--- config.mk ---
export PLATFORM = ihp-sg13g2
export DESIGN_NAME = obi_wb_arbiter_flat
export DESIGN_NICKNAME = d
export VERILOG_FILES = /design/src/rtl/obi_wb_arbiter_if.sv /design/src/rtl/obi_wb_arbiter.sv /design/src/flat_wrapper.sv
export SDC_FILE = /design/constraint.sdc
export NUM_CORES = 1
export LEC_CHECK = 0
export BUFFER_PORTS_ARGS = -buffer_cell sg13g2_buf_2
export CAP_MARGIN = 0
export CELL_PAD_IN_SITES_DETAIL_PLACEMENT = 0
export CELL_PAD_IN_SITES_GLOBAL_PLACEMENT = 1
export CORE_MARGIN = 18
export CORE_UTILIZATION = 35
export DETAILED_ROUTE_END_ITERATION = 10
export PLACE_DENSITY = 0.76
export SYNTH_ARGS = -nofsm -noshare
export SYNTH_HDL_FRONTEND = slang
export SYNTH_SLANG_ARGS = --single-unit
--- constraint.sdc ---
create_clock -name clk -period 0.9 [get_ports clk]
set_input_delay 0.135 -clock clk [delete_from_list [all_inputs] [get_ports clk]]
set_output_delay 0.135 -clock clk [all_outputs]
set_load 0.03 [all_outputs]
--- src/rtl/obi_wb_arbiter_if.sv ---
// Bus bundle between the core's two OBI ports, the arbiter and the Wishbone side.
// The slave modport is the arbiter's view; master is the core + Wishbone slave.
interface obi_wb_arbiter_if #(
  parameter int ADDR_WIDTH = 32,
  parameter int DATA_WIDTH = 32
);
  localparam int BE_W = DATA_WIDTH / 8;

  logic                  instr_req_i;
  logic                  instr_gnt_o;
  logic [ADDR_WIDTH-1:0] instr_addr_i;
  logic                  instr_rvalid_o;
  logic [DATA_WIDTH-1:0] instr_rdata_o;
  logic                  instr_err_o;

  logic                  data_req_i;
  logic                  data_gnt_o;
  logic                  data_we_i;
  logic [BE_W-1:0]       data_be_i;
  logic [ADDR_WIDTH-1:0] data_addr_i;
  logic [DATA_WIDTH-1:0] data_wdata_i;
  logic                  data_rvalid_o;
  logic [DATA_WIDTH-1:0] data_rdata_o;
  logic                  data_err_o;

  logic                  wb_cyc_o;
  logic                  wb_stb_o;
  logic                  wb_we_o;
  logic [BE_W-1:0]       wb_sel_o;
  logic [ADDR_WIDTH-1:0] wb_addr_o;
  logic [DATA_WIDTH-1:0] wb_data_o;
  logic [DATA_WIDTH-1:0] wb_data_i;
  logic                  wb_ack_i;

  modport slave (
    input  instr_req_i, instr_addr_i,
    input  data_req_i, data_we_i, data_be_i, data_addr_i, data_wdata_i,
    input  wb_data_i, wb_ack_i,
    output instr_gnt_o, instr_rvalid_o, instr_rdata_o, instr_err_o,
    output data_gnt_o, data_rvalid_o, data_rdata_o, data_err_o,
    output wb_cyc_o, wb_stb_o, wb_we_o, wb_sel_o, wb_addr_o, wb_data_o
  );

  modport master (
    output instr_req_i, instr_addr_i,
    output data_req_i, data_we_i, data_be_i, data_addr_i, data_wdata_i,
    output wb_data_i, wb_ack_i,
    input  instr_gnt_o, instr_rvalid_o, instr_rdata_o, instr_err_o,
    input  data_gnt_o, data_rvalid_o, data_rdata_o, data_err_o,
    input  wb_cyc_o, wb_stb_o, wb_we_o, wb_sel_o, wb_addr_o, wb_data_o
  );
endinterface

--- src/rtl/obi_wb_arbiter.sv ---
// Round-robin arbiter folding OBI instr + data ports onto one Wishbone classic
// master, one outstanding transfer total, with an ack timeout that errors out.
module obi_wb_arbiter #(
  parameter int ADDR_WIDTH     = 32,
  parameter int DATA_WIDTH     = 32,
  parameter int TIMEOUT_CYCLES = 1024
) (
  input  logic             clk,
  input  logic             rst_n,
  obi_wb_arbiter_if.slave  bus,
  output logic             busy_o,
  output logic             timeout_o
);
  localparam int BE_W  = DATA_WIDTH / 8;
  localparam int CNT_W = (TIMEOUT_CYCLES > 0) ? $clog2(TIMEOUT_CYCLES + 1) : 1;
  localparam logic OWN_I = 1'b0;
  localparam logic OWN_D = 1'b1;

  typedef enum logic [1:0] {IDLE, BUS, RESP} state_e;

  typedef struct packed {
    logic                  we;
    logic [BE_W-1:0]       sel;
    logic [ADDR_WIDTH-1:0] addr;
    logic [DATA_WIDTH-1:0] wdata;
  } wb_req_t;

  state_e                     state_q, state_d;
  logic                       owner_q, last_owner_q;
  wb_req_t                    req_q, grant_req;
  logic [CNT_W-1:0]           cnt_q;
  logic [1:0][DATA_WIDTH-1:0] rdata_q;
  logic                       err_q;
  logic                       instr_win, data_win, ack_hit, to_hit;
  logic [1:0]                 rvalid, rerr;

  // Next state, winner selection and bus-cycle termination
  always_comb begin
    state_d   = state_q;
    instr_win = 1'b0;
    data_win  = 1'b0;
    ack_hit   = 1'b0;
    to_hit    = 1'b0;
    case (state_q)
      IDLE: begin
        instr_win = bus.instr_req_i && (!bus.data_req_i || last_owner_q == OWN_D);
        data_win  = bus.data_req_i && !instr_win;
        if (instr_win || data_win) state_d = BUS;
      end
      BUS: begin
        ack_hit = bus.wb_ack_i;
        // ack on the limit cycle takes priority over the timeout
        to_hit  = !bus.wb_ack_i && (TIMEOUT_CYCLES != 0) &&
                  (cnt_q == CNT_W'(TIMEOUT_CYCLES - 1));
        if (ack_hit || to_hit) state_d = RESP;
      end
      RESP:    state_d = IDLE;
      default: state_d = IDLE;
    endcase
  end

  // Attributes captured at grant; fetches are always full-word reads
  always_comb begin
    grant_req = '{we: 1'b0, sel: '1, addr: bus.instr_addr_i, wdata: '0};
    if (data_win)
      grant_req = '{we: bus.data_we_i, sel: bus.data_be_i,
                    addr: bus.data_addr_i, wdata: bus.data_wdata_i};
  end

  always_ff @(posedge clk or negedge rst_n) begin
    if (!rst_n) begin
      state_q      <= IDLE;
      owner_q      <= OWN_I;
      last_owner_q <= OWN_D;
      req_q        <= '0;
      cnt_q        <= '0;
      rdata_q      <= '0;
      err_q        <= 1'b0;
    end else begin
      state_q <= state_d;
      case (state_q)
        IDLE: begin
          if (instr_win || data_win) begin
            owner_q      <= data_win;
            last_owner_q <= data_win;
            req_q        <= grant_req;
            cnt_q        <= '0;
          end
        end
        BUS: begin
          if (ack_hit) begin
            rdata_q[owner_q] <= bus.wb_data_i;
            err_q            <= 1'b0;
          end else if (to_hit) begin
            err_q <= 1'b1;
          end else if (cnt_q != {CNT_W{1'b1}}) begin
            cnt_q <= cnt_q + 1'b1;
          end
        end
        default: ;
      endcase
    end
  end

  for (genvar p = 0; p < 2; p++) begin : g_port
    assign rvalid[p] = (state_q == RESP) && (owner_q == 1'(p));
    assign rerr[p]   = rvalid[p] && err_q;
  end

  assign bus.instr_gnt_o    = instr_win;
  assign bus.data_gnt_o     = data_win;
  assign bus.instr_rvalid_o = rvalid[OWN_I];
  assign bus.data_rvalid_o  = rvalid[OWN_D];
  assign bus.instr_err_o    = rerr[OWN_I];
  assign bus.data_err_o     = rerr[OWN_D];
  assign bus.instr_rdata_o  = rdata_q[OWN_I];
  assign bus.data_rdata_o   = rdata_q[OWN_D];

  // cyc/stb decode straight from the async-reset state so reset kills them at once
  assign bus.wb_cyc_o  = (state_q == BUS);
  assign bus.wb_stb_o  = (state_q == BUS);
  assign bus.wb_we_o   = req_q.we;
  assign bus.wb_sel_o  = req_q.sel;
  assign bus.wb_addr_o = req_q.addr;
  assign bus.wb_data_o = req_q.wdata;

  assign busy_o    = (state_q != IDLE);
  assign timeout_o = to_hit;
endmodule
--- src/flat_wrapper.sv ---
// flat-port wrapper written by rule: the top's interface ports become plain ports
module obi_wb_arbiter_flat 
#(
  parameter int ADDR_WIDTH     = 32,
  parameter int DATA_WIDTH     = 32,
  parameter int TIMEOUT_CYCLES = 1024
)
  (clk, rst_n, busy_o, timeout_o, bus_instr_req_i, bus_instr_addr_i, bus_data_req_i, bus_data_we_i, bus_data_be_i, bus_data_addr_i, bus_data_wdata_i, bus_wb_data_i, bus_wb_ack_i, bus_instr_gnt_o, bus_instr_rvalid_o, bus_instr_rdata_o, bus_instr_err_o, bus_data_gnt_o, bus_data_rvalid_o, bus_data_rdata_o, bus_data_err_o, bus_wb_cyc_o, bus_wb_stb_o, bus_wb_we_o, bus_wb_sel_o, bus_wb_addr_o, bus_wb_data_o);
  obi_wb_arbiter_if #(.ADDR_WIDTH(ADDR_WIDTH), .DATA_WIDTH(DATA_WIDTH)) bus_i ();
  input  logic clk;
  input  logic rst_n;
  output logic busy_o;
  output logic timeout_o;
  input wire logic [$bits(bus_i.instr_req_i)-1:0] bus_instr_req_i;
  input wire logic [$bits(bus_i.instr_addr_i)-1:0] bus_instr_addr_i;
  input wire logic [$bits(bus_i.data_req_i)-1:0] bus_data_req_i;
  input wire logic [$bits(bus_i.data_we_i)-1:0] bus_data_we_i;
  input wire logic [$bits(bus_i.data_be_i)-1:0] bus_data_be_i;
  input wire logic [$bits(bus_i.data_addr_i)-1:0] bus_data_addr_i;
  input wire logic [$bits(bus_i.data_wdata_i)-1:0] bus_data_wdata_i;
  input wire logic [$bits(bus_i.wb_data_i)-1:0] bus_wb_data_i;
  input wire logic [$bits(bus_i.wb_ack_i)-1:0] bus_wb_ack_i;
  output wire logic [$bits(bus_i.instr_gnt_o)-1:0] bus_instr_gnt_o;
  output wire logic [$bits(bus_i.instr_rvalid_o)-1:0] bus_instr_rvalid_o;
  output wire logic [$bits(bus_i.instr_rdata_o)-1:0] bus_instr_rdata_o;
  output wire logic [$bits(bus_i.instr_err_o)-1:0] bus_instr_err_o;
  output wire logic [$bits(bus_i.data_gnt_o)-1:0] bus_data_gnt_o;
  output wire logic [$bits(bus_i.data_rvalid_o)-1:0] bus_data_rvalid_o;
  output wire logic [$bits(bus_i.data_rdata_o)-1:0] bus_data_rdata_o;
  output wire logic [$bits(bus_i.data_err_o)-1:0] bus_data_err_o;
  output wire logic [$bits(bus_i.wb_cyc_o)-1:0] bus_wb_cyc_o;
  output wire logic [$bits(bus_i.wb_stb_o)-1:0] bus_wb_stb_o;
  output wire logic [$bits(bus_i.wb_we_o)-1:0] bus_wb_we_o;
  output wire logic [$bits(bus_i.wb_sel_o)-1:0] bus_wb_sel_o;
  output wire logic [$bits(bus_i.wb_addr_o)-1:0] bus_wb_addr_o;
  output wire logic [$bits(bus_i.wb_data_o)-1:0] bus_wb_data_o;
  assign bus_i.instr_req_i = bus_instr_req_i;
  assign bus_i.instr_addr_i = bus_instr_addr_i;
  assign bus_i.data_req_i = bus_data_req_i;
  assign bus_i.data_we_i = bus_data_we_i;
  assign bus_i.data_be_i = bus_data_be_i;
  assign bus_i.data_addr_i = bus_data_addr_i;
  assign bus_i.data_wdata_i = bus_data_wdata_i;
  assign bus_i.wb_data_i = bus_wb_data_i;
  assign bus_i.wb_ack_i = bus_wb_ack_i;
  assign bus_instr_gnt_o = bus_i.instr_gnt_o;
  assign bus_instr_rvalid_o = bus_i.instr_rvalid_o;
  assign bus_instr_rdata_o = bus_i.instr_rdata_o;
  assign bus_instr_err_o = bus_i.instr_err_o;
  assign bus_data_gnt_o = bus_i.data_gnt_o;
  assign bus_data_rvalid_o = bus_i.data_rvalid_o;
  assign bus_data_rdata_o = bus_i.data_rdata_o;
  assign bus_data_err_o = bus_i.data_err_o;
  assign bus_wb_cyc_o = bus_i.wb_cyc_o;
  assign bus_wb_stb_o = bus_i.wb_stb_o;
  assign bus_wb_we_o = bus_i.wb_we_o;
  assign bus_wb_sel_o = bus_i.wb_sel_o;
  assign bus_wb_addr_o = bus_i.wb_addr_o;
  assign bus_wb_data_o = bus_i.wb_data_o;
  obi_wb_arbiter #(.ADDR_WIDTH(ADDR_WIDTH), .DATA_WIDTH(DATA_WIDTH), .TIMEOUT_CYCLES(TIMEOUT_CYCLES)) u_core (.clk(clk), .rst_n(rst_n), .bus(bus_i), .busy_o(busy_o), .timeout_o(timeout_o));
endmodule
Word level (Yosys, flattened, before mapping)
Cells that the tools add are included.
{"block": "totals", "reg_bits": 149, "elab_cells": 67}
{"block": "classes", "eq_ne": 10, "add_sub_neg": 1, "muxes": 18, "bitwise_logic": 1, "n_lt_le_gt_ge": 2, "n_reduce_logical": 24}
{"op": "two-way mux 69 bit", "count": 1}
{"op": "bitwise mux 64 bit", "count": 1}
{"op": "two-way mux 11 bit", "count": 4}
{"op": "demux 32 bit (select 1 bit)", "count": 1}
{"op": "two-way mux 32 bit", "count": 1}
{"op": "case mux 11 bit (2 select lines)", "count": 1}
{"op": "adder 11 x 1 -> 11 bit (second input constant)", "count": 1}
{"op": "equality test 11 x 10 -> 1 bit (second input constant)", "count": 1}
{"op": "!= test 11 bit (second input constant)", "count": 1}
{"op": "logical AND 1 bit", "count": 8}
{"op": "!= test 2 x 1 -> 1 bit (second input constant)", "count": 4}
{"op": "AND reduction 2 bit", "count": 4}
{"op": "two-way mux 1 bit", "count": 6}
{"op": "nonzero test 2 bit", "count": 3}
{"op": "AND reduction 5 bit", "count": 1}
{"op": "logical OR 1 bit", "count": 4}
{"op": "two-way mux 2 bit", "count": 2}
{"op": "!= test 2 bit (second input constant)", "count": 2}
{"op": "case mux 2 bit (2 select lines)", "count": 1}
{"op": "logical NOT 1 bit", "count": 3}
{"op": "equality test 2 x 1 -> 1 bit (second input constant)", "count": 1}
{"op": "equality test 2 bit (second input constant)", "count": 1}
{"op": "logical NOT 2 bit", "count": 1}
{"op": "less-than comparator 1 x 2 -> 1 bit (second input constant)", "count": 1}
{"op": "other kinds (2)", "count": 2}

Logic depth before layout (Yosys ltp)
Gate-level depths: netlist of run 1.
{"block": "logic_depth", "ltp_word": 9, "ltp_mapped": 7}

Worst setup path before layout of run 1
Ideal clock, no wire load.
{"block": "synth_timing", "path_type": "flip-flop to flip-flop", "startpoint": "reg u_core.cnt_q[0]", "endpoint": "reg u_core.err_q", "setup_time_ps": 117, "t_required_ps": 783, "stages_incl_launch_ff": 5, "n_path_buf": 0, "arrival_ps": 974, "path_slack_ps": -191, "path_cell_list": "dfrbpq_1 -> nand4_1 -> nor4_2 -> and3_1 -> a21o_1"}
{"block": "synth_via", "elab_chain_cells": 5}
{"item": "start: declaration", "line": "obi_wb_arbiter.sv:31", "source": "logic [CNT_W-1:0] cnt_q;"}
{"item": "start signal: assignment", "line": "obi_wb_arbiter.sv:97", "source": "cnt_q <= cnt_q + 1'b1;"}
{"item": "equality test 11 x 10 -> 1 bit", "line": "obi_wb_arbiter.sv:54", "source": "(cnt_q == CNT_W'(TIMEOUT_CYCLES - 1));"}
{"item": "logical AND 1 bit", "line": "obi_wb_arbiter.sv:53", "source": "to_hit = !bus.wb_ack_i && (TIMEOUT_CYCLES != 0) &&"}
{"item": "two-way mux 1 bit", "line": "obi_wb_arbiter.sv:44", "source": "case (state_q)"}
{"item": "net timeout_o", "line": "flat_wrapper.sv:13", "source": "output logic timeout_o;"}
{"item": "nonzero test 2 bit (no source line)"}
{"item": "AND reduction 2 bit (no source line)"}
{"item": "end signal: assignment", "line": "obi_wb_arbiter.sv:78", "source": "err_q <= 1'b0;"}
{"item": "end signal: assignment", "line": "obi_wb_arbiter.sv:93", "source": "err_q <= 1'b0;"}
{"item": "end signal: assignment", "line": "obi_wb_arbiter.sv:95", "source": "err_q <= 1'b1;"}
{"item": "end: declaration", "line": "obi_wb_arbiter.sv:33", "source": "logic err_q;"}
The timed path passes the listed nets, and every way through them passes these cells.
A chain may end at the register's enable or synchronous reset.

Worst setup path after layout of run 1
{"block": "layout_timing", "startpoint": "reg u_core.cnt_q[0]", "endpoint": "out timeout_o"}
{"block": "layout_via", "elab_chain_cells": 3}
{"item": "equality test 11 x 10 -> 1 bit", "line": "obi_wb_arbiter.sv:54"}
{"item": "logical AND 1 bit", "line": "obi_wb_arbiter.sv:53"}
{"item": "two-way mux 1 bit", "line": "obi_wb_arbiter.sv:44"}
{"item": "end: declaration", "line": "flat_wrapper.sv:13"}
No other way between the ends.

==> flow_summary.rst, run 1 <==
.. list-table::
   :header-rows: 1

   * - Metric
     - Value
   * - Total count of max-transition violations in the final report
     - 0
   * - YS warnings
     - 1
   * - Sequential power share
     - 0.404
   * - Average detailed-routed wire length per instance
     - 29.0 µm
   * - Primary FF master, synth
     - sg13g2_dfrbpq_1
   * - Post-CTS clock slew at the launch and capture registers of the worst setup and hold paths
     - 20 ps
   * - Total power of the final layout
     - 34800 µW
   * - Pins over their fanout limit
     - 1
   * - Routed wire length
     - 33.4 mm
   * - Most common cell in the netlist
     - sg13g2_dfrbpq_1
   * - Final Hold Fails
     - 0
   * - Weighted congestion at the end of routability-driven global placement
     - around 0.57
   * - Clock network latency to the later pin of the worst-skew pair
     - ~380 ps
   * - Number of diodes added for antenna fixing
     - 0
   * - Fraction of final layout cells with drive strength greater than 1
     - 0.401
   * - Category of the worst setup path capture point
     - primary output
   * - Synthesized area divided by synthesized cell count
     - 21.0 µm²
   * - Total Die Area
     - 0.0466 mm²
   * - Status
     - finished with violations
   * - Arrival time at the worst endpoint
     - 1200 ps
   * - Total congestion overflow after global routing
     - 0
   * - Cell leakage power
     - approximately 0.98 µW
   * - Length of routed wiring on Metal2
     - 18.2 mm
   * - Slack of the critical path
     - -433 ps
   * - Cells traversed along the worst timing path
     - nand4_1, nor4_2, and3_2, buf_8
   * - Share of power burned in combinational logic
     - 0.376
   * - Top cell family by delay on the critical path
     - simple AND/OR/NAND/NOR gates
   * - Min Clock Period, post-route
     - 1330 ps
   * - TritonCTS clock tree
     - done
   * - Tightest slew margin relative to the limit
     - 0.910
   * - Switching power
     - 9790 µW
   * - Maximum level of the CTS H-tree
     - 5
   * - Leading area contributor after synthesis
     - sg13g2_dfrbpq_1
   * - Iteration-0 DRC Markers
     - 323
   * - Worst min-delay path category
     - in -> async
   * - Fraction of power spent switching nets
     - 0.282
   * - Maximum frequency from static timing analysis
     - 750 MHz
   * - Category of the critical setup timing path
     - reg -> out
   * - Final net count
     - 1277
   * - Largest net degree at the start of global routing
     - 17
   * - Chip Width
     - 216 µm
   * - HPWL after detailed placement
     - 22.3 mm
   * - RSZ-0062 raised after global routing
     - true
   * - Number of buffers and inverters on the critical path
     - 1
   * - Start of the worst register-to-register path
     - u_core.state_q[0]$_DFFE_PN0P_
   * - Vias after detailed routing
     - about 6300
   * - Flip-flop and latch count after synthesis
     - 149
   * - Endpoint of the worst register-to-register path
     - u_core.bus.wb_addr_o[23]$_DFFE_PN0P_
   * - Sequential-to-total area share from yosys stat
     - 0.644
   * - Cell types with the largest area share after synthesis
     - sg13g2_dfrbpq_1 (64%), sg13g2_mux2_1 (10%), sg13g2_o21ai_1 (6.0%)
   * - I/O pin cnt
     - 281
   * - Drt drc
     - 0
   * - Skew final
     - 19.1 ps
   * - Netlist area before placement
     - between 0.01 and 0.015 mm²
   * - Data required time of the worst path
     - 760 ps
   * - Count of input and output buffers
     - 280
   * - Metal4 WL post-DR
     - 1.95 mm
   * - Initial Utilization
     - 0.355
   * - GRT Overall Usage
     - 0.0898
   * - Remaining antenna violation count after routing
     - 0
   * - Largest vdd supply drop
     - 0.0331 V
   * - CTS buffer count
     - 49
   * - Core area
     - roughly 0.032 mm²
   * - First-pass iteration count of the detailed router
     - 4
   * - Worst reg2reg setup slack
     - -320 ps
   * - CTS root buffer
     - sg13g2_buf_8
   * - Reported max-cap violation count
     - 0
   * - Setup violation total in the final timing report
     - 156
   * - Overall die height
     - 216 µm
   * - Top cells by count, synth
     - sg13g2_dfrbpq_1 (149), sg13g2_inv_1 (81), sg13g2_o21ai_1 (75)
   * - Total power divided by cell area
     - 1720 mW/mm²
   * - Synthesized instance count
     - 540
   * - Tap Count
     - 0
   * - Number of placement rows
     - 47
   * - Final-layout setup total negative slack
     - -35970 ps
   * - Master of the slowest instance on the critical path
     - sg13g2_nor4_2
   * - Synth unique cells
     - 33
   * - Clock power frac
     - 0.220
   * - Layout overhead on the synthesized area
     - 78.9%
   * - # clock sinks
     - ~150
   * - Mapped Nets
     - 678
   * - Layout Utilization
     - 0.636
   * - Vias in the first global route
     - 6364
   * - Failing checks
     - max-fanout violations, negative setup slack
   * - Antenna violations before repair
     - 0
   * - Cell Int Power
     - 25000 µW
   * - Worst Hold Margin
     - 45.8 ps
   * - Crit share post-route
     - 1.48
   * - Actual slew at the worst max-slew pin
     - 225 ps
   * - Maximum single-stage delay on the critical path
     - 200 ps
   * - Count of cells along the worst register-to-register path
     - 8
   * - Startpoint class of the critical path
     - flop
   * - Vias per cell
     - between 5 and 6
   * - Routed length on Metal3
     - 13.3 mm
   * - Clock buffer depth
     - 3
   * - Worst-path maximum fanout
     - 2
   * - Proportion of netlist area held by the largest area contributor
     - 0.644
   * - Wire length of the first global-routing pass
     - 47.3 mm
==> flip-flops by register name (all words and copies together), names as in the netlist <==
signal and cells:
u_core.err_q 1, u_core.bus.instr_rdata_o 32, u_core.bus.wb_data_o 32, u_core.bus.wb_addr_o 32, u_core.cnt_q 11, u_core.bus.wb_sel_o 4
u_core.bus.data_rdata_o 32, u_core.owner_q 1, u_core.state_q 2, u_core.last_owner_q 1, u_core.bus.wb_we_o 1
==> cell type report <==
| type | instances | area, µm² |
|---|---|---|
| sequential | 149 | 7310 |
| clock inverter | 11 | 59.9 |
| timing repair buffer | 579 | 7660 |
| clock buffer | 50 | 1510 |
| fill | 1395 | 11600 |
| multi-input combinational | 277 | 3270 |
| inverter | 83 | 464 |
==> routing by layer <==
metal   part of all wire  vias up  global-route usage
Metal1                 -     3160                   -
Metal2              0.54     2901               0.234
Metal3              0.40      220               0.131
Metal4             0.059        0             0.00608
Metal5                 0        -                   0
==> worst max-delay path by stage <==
stage | slack, ps | end | start | cells after the start
after floorplan | -140 | u_core.err_q$_DFFE_PN0P_ | u_core.cnt_q[1]$_DFFE_PN0P_ | 4
after global placement | -150 | bus_data_gnt_o | u_core.state_q[0]$_DFFE_PN0P_ | 6
after detailed placement | -290 | u_core.bus.wb_addr_o[15]$_DFFE_PN0P_ | u_core.state_q[0]$_DFFE_PN0P_ | 8
after CTS | -440 | timeout_o | u_core.cnt_q[0]$_DFFE_PN0P_ | 4
after global routing | -500 | timeout_o | u_core.cnt_q[3]$_DFFE_PN0P_ | 4
final | -430 | timeout_o | u_core.cnt_q[0]$_DFFE_PN0P_ | 4
==> worst reg2reg max path, delay by kind of cell, from the launching register on <==
family	cells	stage delay, ps
buffers and inverters	4	430
DFF	1	200
AOI/OAI and AO/OA	2	210
and+or+nand+nor	2	230
==> logic make-up (layout without fill, tap and decap cells) <==
kind of cell,count (synthesis),after routing,synth area share
AND/OR/NAND/NOR,93,93,0.0743
AO/OA/AOI/OAI,120,120,0.103
buffers and inverters,114,723,0.0754
flip-flops,149,149,0.644
multiplexers,64,64,0.102
==> metrics by stage <==
stage,instance area [µm²],std cells,setup WS (ps)
after detailed placement,14900,911,-289
final,20300,1149,-433
after CTS,19700,1137,-435
after global placement,14900,910,-145
after global routing,20300,1149,-504
after floorplan,11400,540,-141
==> power by group through the flow <==
stage	clock (µW)	combinational [µW]	sequential (µW)
3_5_place_dp	0	10100	14100
6_report	7660	13100	14000
3_3_place_gp	0	9990	14000
5_1_grt	8070	13800	14300
4_1_cts	7730	12100	14000
2_1_floorplan	0	3210	16500
==> repair_timing <==
item	CTS	global route
setup buffers	34	24
hold buffers	133	1
setup endpoints to repair	150	157
endpoints found under the hold margin	133	1
gates resized for setup	82	63
pin swaps	21	31
==> cells in the final DEF, fill, tap and decap left out, types with 4 or more instances in the layout <==
cell,count
sg13g2_a22oi_1,38
sg13g2_and2_1,5
sg13g2_buf_1,69
sg13g2_buf_16,37
sg13g2_buf_2,298
sg13g2_buf_4,5
sg13g2_buf_8,86
sg13g2_dfrbpq_1,142
sg13g2_dfrbpq_2,7
sg13g2_dlygate4sd3_1,134
sg13g2_inv_1,91
sg13g2_mux2_1,64
sg13g2_nand2_1,40
sg13g2_nand2_2,5
sg13g2_nand3_1,8
sg13g2_nand4_1,4
sg13g2_nor2_2,5
sg13g2_nor3_2,6
sg13g2_nor4_2,4
sg13g2_o21ai_1,75
Note: power is estimated with default switching activity, not from simulation.
==> run 2, diff against run 1 <==
--- a/config.mk
+++ b/config.mk
@@ -13,6 +13,7 @@
 export CORE_UTILIZATION = 35
 export DETAILED_ROUTE_END_ITERATION = 10
 export PLACE_DENSITY = 0.76
+export RECOVER_POWER = 50
 export SYNTH_ARGS = -nofsm -noshare
 export SYNTH_HDL_FRONTEND = slang
 export SYNTH_SLANG_ARGS = --single-unit
==> flow_summary.rst, run 2 (same netlist as run 1, synthesis figures left out) <==
.. list-table::
   :header-rows: 1

   * - Metric
     - Value
   * - Status
     - finished with violations
   * - Failing checks
     - max-fanout violations, negative setup slack
   * - Flip-flop and latch area
     - 0.00731 mm²
   * - I/O pin cnt
     - 281
   * - Worst hold path depth
     - 5
   * - Maximum level of the CTS H-tree
     - 5
   * - Vias per cell
     - around 5.4
   * - Clock buffer depth
     - 3
   * - Final net count
     - between 1000 and 1500
   * - Total Die Area
     - 0.0466 mm²
   * - Overall die height
     - ~220 µm
   * - Weighted congestion at the end of routability-driven global placement
     - 0.565
   * - Cell leakage power
     - ~0.98 µW
   * - Iteration-0 DRC Markers
     - 355
   * - Min Clock Period, post-route
     - 1340 ps
   * - Setup violation total in the final timing report
     - 156
   * - Final-layout setup total negative slack
     - -35470 ps
   * - Drt drc
     - 0
   * - Total congestion overflow after global routing
     - 0
   * - Wire length of the first global-routing pass
     - 47.3 mm
   * - Clock power frac
     - 0.220
   * - Largest net degree at the start of global routing
     - 17
   * - CTS root buffer
     - sg13g2_buf_8
   * - Category of the critical setup timing path
     - reg -> out
   * - Count of input and output buffers
     - 280
   * - CTS buffer count
     - 49
   * - Number of fillers in the final layout
     - 1411
   * - Worst min-delay path category
     - in -> reg
   * - Skew final
     - ~18 ps
   * - Initial Utilization
     - 0.355
   * - Total power of the final layout
     - 34800 µW
   * - Category of the worst setup path capture point
     - primary output
   * - Vias after detailed routing
     - about 6300
   * - RSZ-0062 raised after global routing
     - true
   * - Routed wire length
     - 33.3 mm
   * - Number of placement rows
     - 47
   * - Remaining antenna violation count after routing
     - 0
   * - Fraction of power spent switching nets
     - 0.282
   * - Worst Hold Margin
     - 155 ps
   * - Layout overhead on the synthesized area
     - 78.2%
   * - Leading cell type in the layout, fill and taps excluded
     - sg13g2_buf_2
   * - Average detailed-routed wire length per instance
     - 29.0 µm
   * - First-pass iteration count of the detailed router
     - 4
   * - Combined area of the multi-input logic cells
     - 0.00327 mm²
   * - Switching power
     - 9790 µW
   * - Vias in the first global route
     - 6364
   * - GRT Overall Usage
     - 0.0898
   * - Count of cells along the worst register-to-register path
     - 8
   * - Number of diodes added for antenna fixing
     - 0
   * - Pins over their fanout limit
     - 1
   * - Total count of max-transition violations in the final report
     - 0
   * - # clock sinks
     - approximately 150
   * - Antenna violations before repair
     - 0
   * - Clock network latency to the later pin of the worst-skew pair
     - 380 ps
   * - Largest vdd supply drop
     - around 0.033 V
   * - Fraction of final layout cells with drive strength greater than 1
     - 0.387
   * - Cell Int Power
     - 25000 µW
   * - Maximum frequency from static timing analysis
     - about 750 MHz
   * - TritonCTS clock tree
     - done
   * - Tightest slew margin relative to the limit
     - 0.907
   * - Share of power burned in combinational logic
     - 0.376
   * - Worst-path maximum fanout
     - 2
   * - Sequential power share
     - 0.404
   * - Arrival time at the worst endpoint
     - ~1200 ps
   * - HPWL after detailed placement
     - 22.3 mm
   * - Chip Width
     - 216 µm
   * - Slack of the critical path
     - -435 ps
   * - Most used cells in the layout excluding fill and tap cells
     - sg13g2_buf_2 (286), sg13g2_dfrbpq_1 (142), sg13g2_dlygate4sd3_1 (134)
   * - Reported max-cap violation count
     - 0
   * - Crit share post-route
     - 1.48
   * - Actual slew at the worst max-slew pin
     - 234 ps
   * - Core area
     - between 0.03 and 0.04 mm²
   * - Final Hold Fails
     - 0
   * - Data required time of the worst path
     - ~760 ps
   * - Post-CTS clock slew at the launch and capture registers of the worst setup and hold paths
     - around 20 ps
   * - Total power divided by cell area
     - 1720 mW/mm²
   * - Tap Count
     - 0
   * - Startpoint class of the critical path
     - flop
==> run 2: path summary, 6_finish.rpt <==
| kind | to | from | slack [ps] |
|---|---|---|---|
| max | timeout_o | u_core.cnt_q[9]$_DFFE_PN0P_ | -440 |
| min | u_core.owner_q$_DFFE_PN0P_ | bus_data_req_i | 160 |
| max reg2reg | u_core.bus.wb_addr_o[23]$_DFFE_PN0P_ | u_core.state_q[0]$_DFFE_PN0P_ | -320 |
| min reg2reg | u_core.bus.wb_addr_o[4]$_DFFE_PN0P_ | u_core.bus.wb_addr_o[4]$_DFFE_PN0P_ | 290 |
| max in group asynchronous | u_core.bus.wb_addr_o[23]$_DFFE_PN0P_ | rst_n | 180 |
| min in group asynchronous | u_core.bus.data_rdata_o[3]$_DFFE_PN0P_ | rst_n | 180 |
==> run 2: critical path: stages, from the launching register on <==
cell	delay [ps]
sg13g2_dfrbpq_1	180
sg13g2_nand4_1	110
sg13g2_buf_2	120
sg13g2_nor4_2	120
sg13g2_and3_2	200
sg13g2_buf_8	100
==> run 2: routing by layer <==
metal / wire length, µm / up-vias / global-route usage / part of all wire
Metal1: - / 3159 / - / -
Metal2: 18200 / 2891 / 0.234 / 0.55
Metal3: 13300 / 210 / 0.131 / 0.40
Metal4: 1850 / 0 / 0.00608 / 0.056
Metal5: 0 / - / 0 / 0
==> run 2: power groups by stage <==
stage | logic [µW] | registers, µW | clock network, µW
detailed placement | 10100 | 14100 | 0
finish | 13100 | 14000 | 7650
floorplan | 3210 | 16500 | 0
global route | 13700 | 14300 | 8070
global placement | 9990 | 14000 | 0
CTS | 12100 | 14000 | 7730
==> run 2: area by class of cell <==
cell class	count	share of cell area
Clock buffer	50	0.0749
Clock inverter	11	0.00297
Inverter	83	0.0230
Multi-Input combinational cell	277	0.162
Sequential cell	149	0.362
Timing Repair Buffer	579	0.375
==> run 2: what timing repair did <==
action / 4_1_cts / 5_1_grt
resized for setup: 82 / 63
setup buffers: 34 / 24
endpoints found under the hold margin: 133 / 1
cloned: 0 / 0
pin swaps: 21 / 31
hold buffers: 133 / 1
endpoints found under the setup margin: 150 / 157
==> run 2: per-stage QoR <==
stage,worst slack [ps],instance area (µm²),util,instances
2_1_floorplan,-141,11400,-,540
3_3_place_gp,-145,14900,0.467,910
3_5_place_dp,-289,14900,0.468,911
4_1_cts,-435,19700,0.617,1137
5_1_grt,-504,20200,0.633,1149
6_report,-435,20200,0.633,1149
==> run 3, diff against run 2 <==
--- a/config.mk
+++ b/config.mk
@@ -7,12 +7,11 @@
 export LEC_CHECK = 0
 export BUFFER_PORTS_ARGS = -buffer_cell sg13g2_buf_2
 export CAP_MARGIN = 0
-export CELL_PAD_IN_SITES_DETAIL_PLACEMENT = 0
-export CELL_PAD_IN_SITES_GLOBAL_PLACEMENT = 1
+export CORE_ASPECT_RATIO = 1.5
 export CORE_MARGIN = 18
-export CORE_UTILIZATION = 35
+export CORE_UTILIZATION = 44
 export DETAILED_ROUTE_END_ITERATION = 10
-export PLACE_DENSITY = 0.76
+export PLACE_DENSITY = 0.75
 export RECOVER_POWER = 50
 export SYNTH_ARGS = -nofsm -noshare
 export SYNTH_HDL_FRONTEND = slang
==> flow_summary.rst, run 3 (same netlist as run 1, synthesis figures left out) <==
.. list-table::
   :header-rows: 1

   * - Metric
     - Value
   * - Status
     - finished with violations
   * - Failing checks
     - max-fanout violations, negative setup slack
   * - Fraction of final layout cells with drive strength greater than 1
     - 0.402
   * - Non-filler cells in the finished layout
     - 1148
   * - Maximum level of the CTS H-tree
     - 5
   * - Reported max-cap violation count
     - 0
   * - Cell leakage power
     - 0.568 µW
   * - CTS root buffer
     - sg13g2_buf_8
   * - Weighted congestion at the end of routability-driven global placement
     - around 0.6
   * - Overall die height
     - about 230 µm
   * - Total count of max-transition violations in the final report
     - 0
   * - Length of routed wiring on Metal2
     - about 22 mm
   * - Arrival time at the worst endpoint
     - between 1000 and 1500 ps
   * - CTS buffer count
     - 49
   * - Category of the worst setup path capture point
     - primary output
   * - I/O pin cnt
     - roughly 280
   * - Category of the critical setup timing path
     - reg -> out
   * - Total power divided by cell area
     - 1760 mW/mm²
   * - Core area
     - 0.0252 mm²
   * - Remaining antenna violation count after routing
     - 0
   * - Routed length on Metal3
     - approximately 15 mm
   * - Tightest slew margin relative to the limit
     - 0.889
   * - Area of placed instances
     - 0.0150 mm²
   * - Final std cell area, no fill
     - 0.0206 mm²
   * - Slack of the critical path
     - -437 ps
   * - Actual slew at the worst max-slew pin
     - 279 ps
   * - Vias per cell
     - 5.86
   * - Skew final
     - between 6 and 7 ps
   * - Most used cells in the layout excluding fill and tap cells
     - sg13g2_buf_2 (292), sg13g2_dfrbpq_1 (144), sg13g2_dlygate4sd3_1 (133)
   * - First-pass iteration count of the detailed router
     - 5
   * - Leading cell type in the layout, fill and taps excluded
     - sg13g2_buf_2
   * - Total Die Area
     - 0.0388 mm²
   * - Routed wire length
     - between 30 and 40 mm
   * - Final net count
     - 1276
   * - HPWL after detailed placement
     - between 20 and 25 mm
   * - Initial Utilization
     - 0.450
   * - Pre-CTS setup slack
     - -280 ps
   * - Number of cells after detailed placement
     - 901
   * - Maximum frequency from static timing analysis
     - 748 MHz
   * - Min Clock Period, post-route
     - 1340 ps
   * - Total power of the final layout
     - ~36000 µW
   * - Largest vdd supply drop
     - 0.0258 V
   * - Average detailed-routed wire length per instance
     - 34.2 µm
   * - # clock sinks
     - 149
   * - Setup violation total in the final timing report
     - 157
   * - Worst min-delay path category
     - in -> reg
   * - Vias after detailed routing
     - 6733
   * - Metal4 WL post-DR
     - 2.21 mm
   * - Antenna violations before repair
     - 0
   * - Pins over their fanout limit
     - 1
   * - Final Hold Fails
     - 0
   * - TritonCTS clock tree
     - done
   * - Post-CTS clock slew at the launch and capture registers of the worst setup and hold paths
     - 30 ps
   * - Data required time of the worst path
     - 760 ps
   * - Wire length of the first global-routing pass
     - 55.5 mm
   * - Number of placement rows
     - 51
   * - Worst-path maximum fanout
     - 3
   * - Vias in the first global route
     - 6753
   * - Largest net degree at the start of global routing
     - 17
   * - Crit share post-route
     - 1.49
   * - Count of input and output buffers
     - 280
   * - Drt drc
     - 0
   * - Worst Hold Margin
     - around 53 ps
   * - Layout overhead on the synthesized area
     - 82.2%
   * - Startpoint class of the critical path
     - flop
   * - Clock buffer depth
     - 3
   * - Tap Count
     - 0
   * - GRT Overall Usage
     - 0.129
   * - Number of diodes added for antenna fixing
     - 0
   * - Clock network latency to the later pin of the worst-skew pair
     - about 370 ps
   * - Chip Width
     - 167 µm
   * - RSZ-0062 raised after global routing
     - true
   * - Iteration-0 DRC Markers
     - 508
   * - Total congestion overflow after global routing
     - 0
## run 3: changes by cell type in the layout (fill, tap and decap cells not counted), sizes merged
cell         change
dlygate4sd3      -1
## run 3: worst max-delay path, stage by stage (launching register included)
cell and delay, ps:
sg13g2_dfrbpq_2 190, sg13g2_nand4_1 170, sg13g2_nor4_2 190, sg13g2_and3_2 200, sg13g2_buf_8 90
## run 3: worst paths after layout
| check | startpoint | to | slack, ps | cells past startpoint |
|---|---|---|---|---|
| max in group asynchronous | rst_n | u_core.bus.data_rdata_o[29]$_DFFE_PN0P_ | 80 | 4 |
| worst min-delay path | bus_wb_ack_i | u_core.state_q[1]$_DFFE_PN0P_ | 50 | 3 |
| worst max register to register | u_core.state_q[0]$_DFFE_PN0P_ | u_core.bus.data_rdata_o[7]$_DFFE_PN0P_ | -290 | 9 |
| worst min register to register | u_core.cnt_q[10]$_DFFE_PN0P_ | u_core.cnt_q[10]$_DFFE_PN0P_ | 290 | 1 |
| min in group asynchronous | rst_n | u_core.bus.wb_addr_o[5]$_DFFE_PN0P_ | 100 | 1 |
| worst max-delay path | u_core.cnt_q[0]$_DFFE_PN0P_ | timeout_o | -440 | 4 |
## run 3: layer usage
layer   GRT usage  share of wire  vias up
Metal1          -              -     3155
Metal2      0.356           0.56     3290
Metal3      0.175           0.39      286
Metal4     0.0105          0.056        2
Metal5          0        0.00038        -
## run 3: cell type report
cell class,instances,area (µm²)
multi-input cells,277,3260
inverters,83,461
flip-flops and latches,149,7310
repair buffers,578,8050
clock buffers,50,1510
fillers,768,4520
clock inverters,11,59.9
## run 3: through the flow
| step | util | setup TNS (ps) |
|---|---|---|
| 3_5_place_dp | 0.597 | -14290 |
| 3_3_place_gp | 0.596 | -10360 |
| 2_1_floorplan | - | -6170 |
| 4_1_cts | 0.790 | -24690 |
| 6_report | 0.820 | -32220 |
| 5_1_grt | 0.820 | -42520 |
## run 3: report_power, final
| part | internal, µW | switching (µW) |
|---|---|---|
| sequential | 13100 | 1190 |
| combinational | 7400 | 7000 |
| clock | 5320 | 2480 |
## run 3: what timing repair did
item                                    CTS  global route
resized for setup                        86            95
endpoints found under the setup margin  158           160
pin swaps                                30            29
endpoints found under the hold margin   132             1
hold buffers                            132             1
setup buffers                            43            32
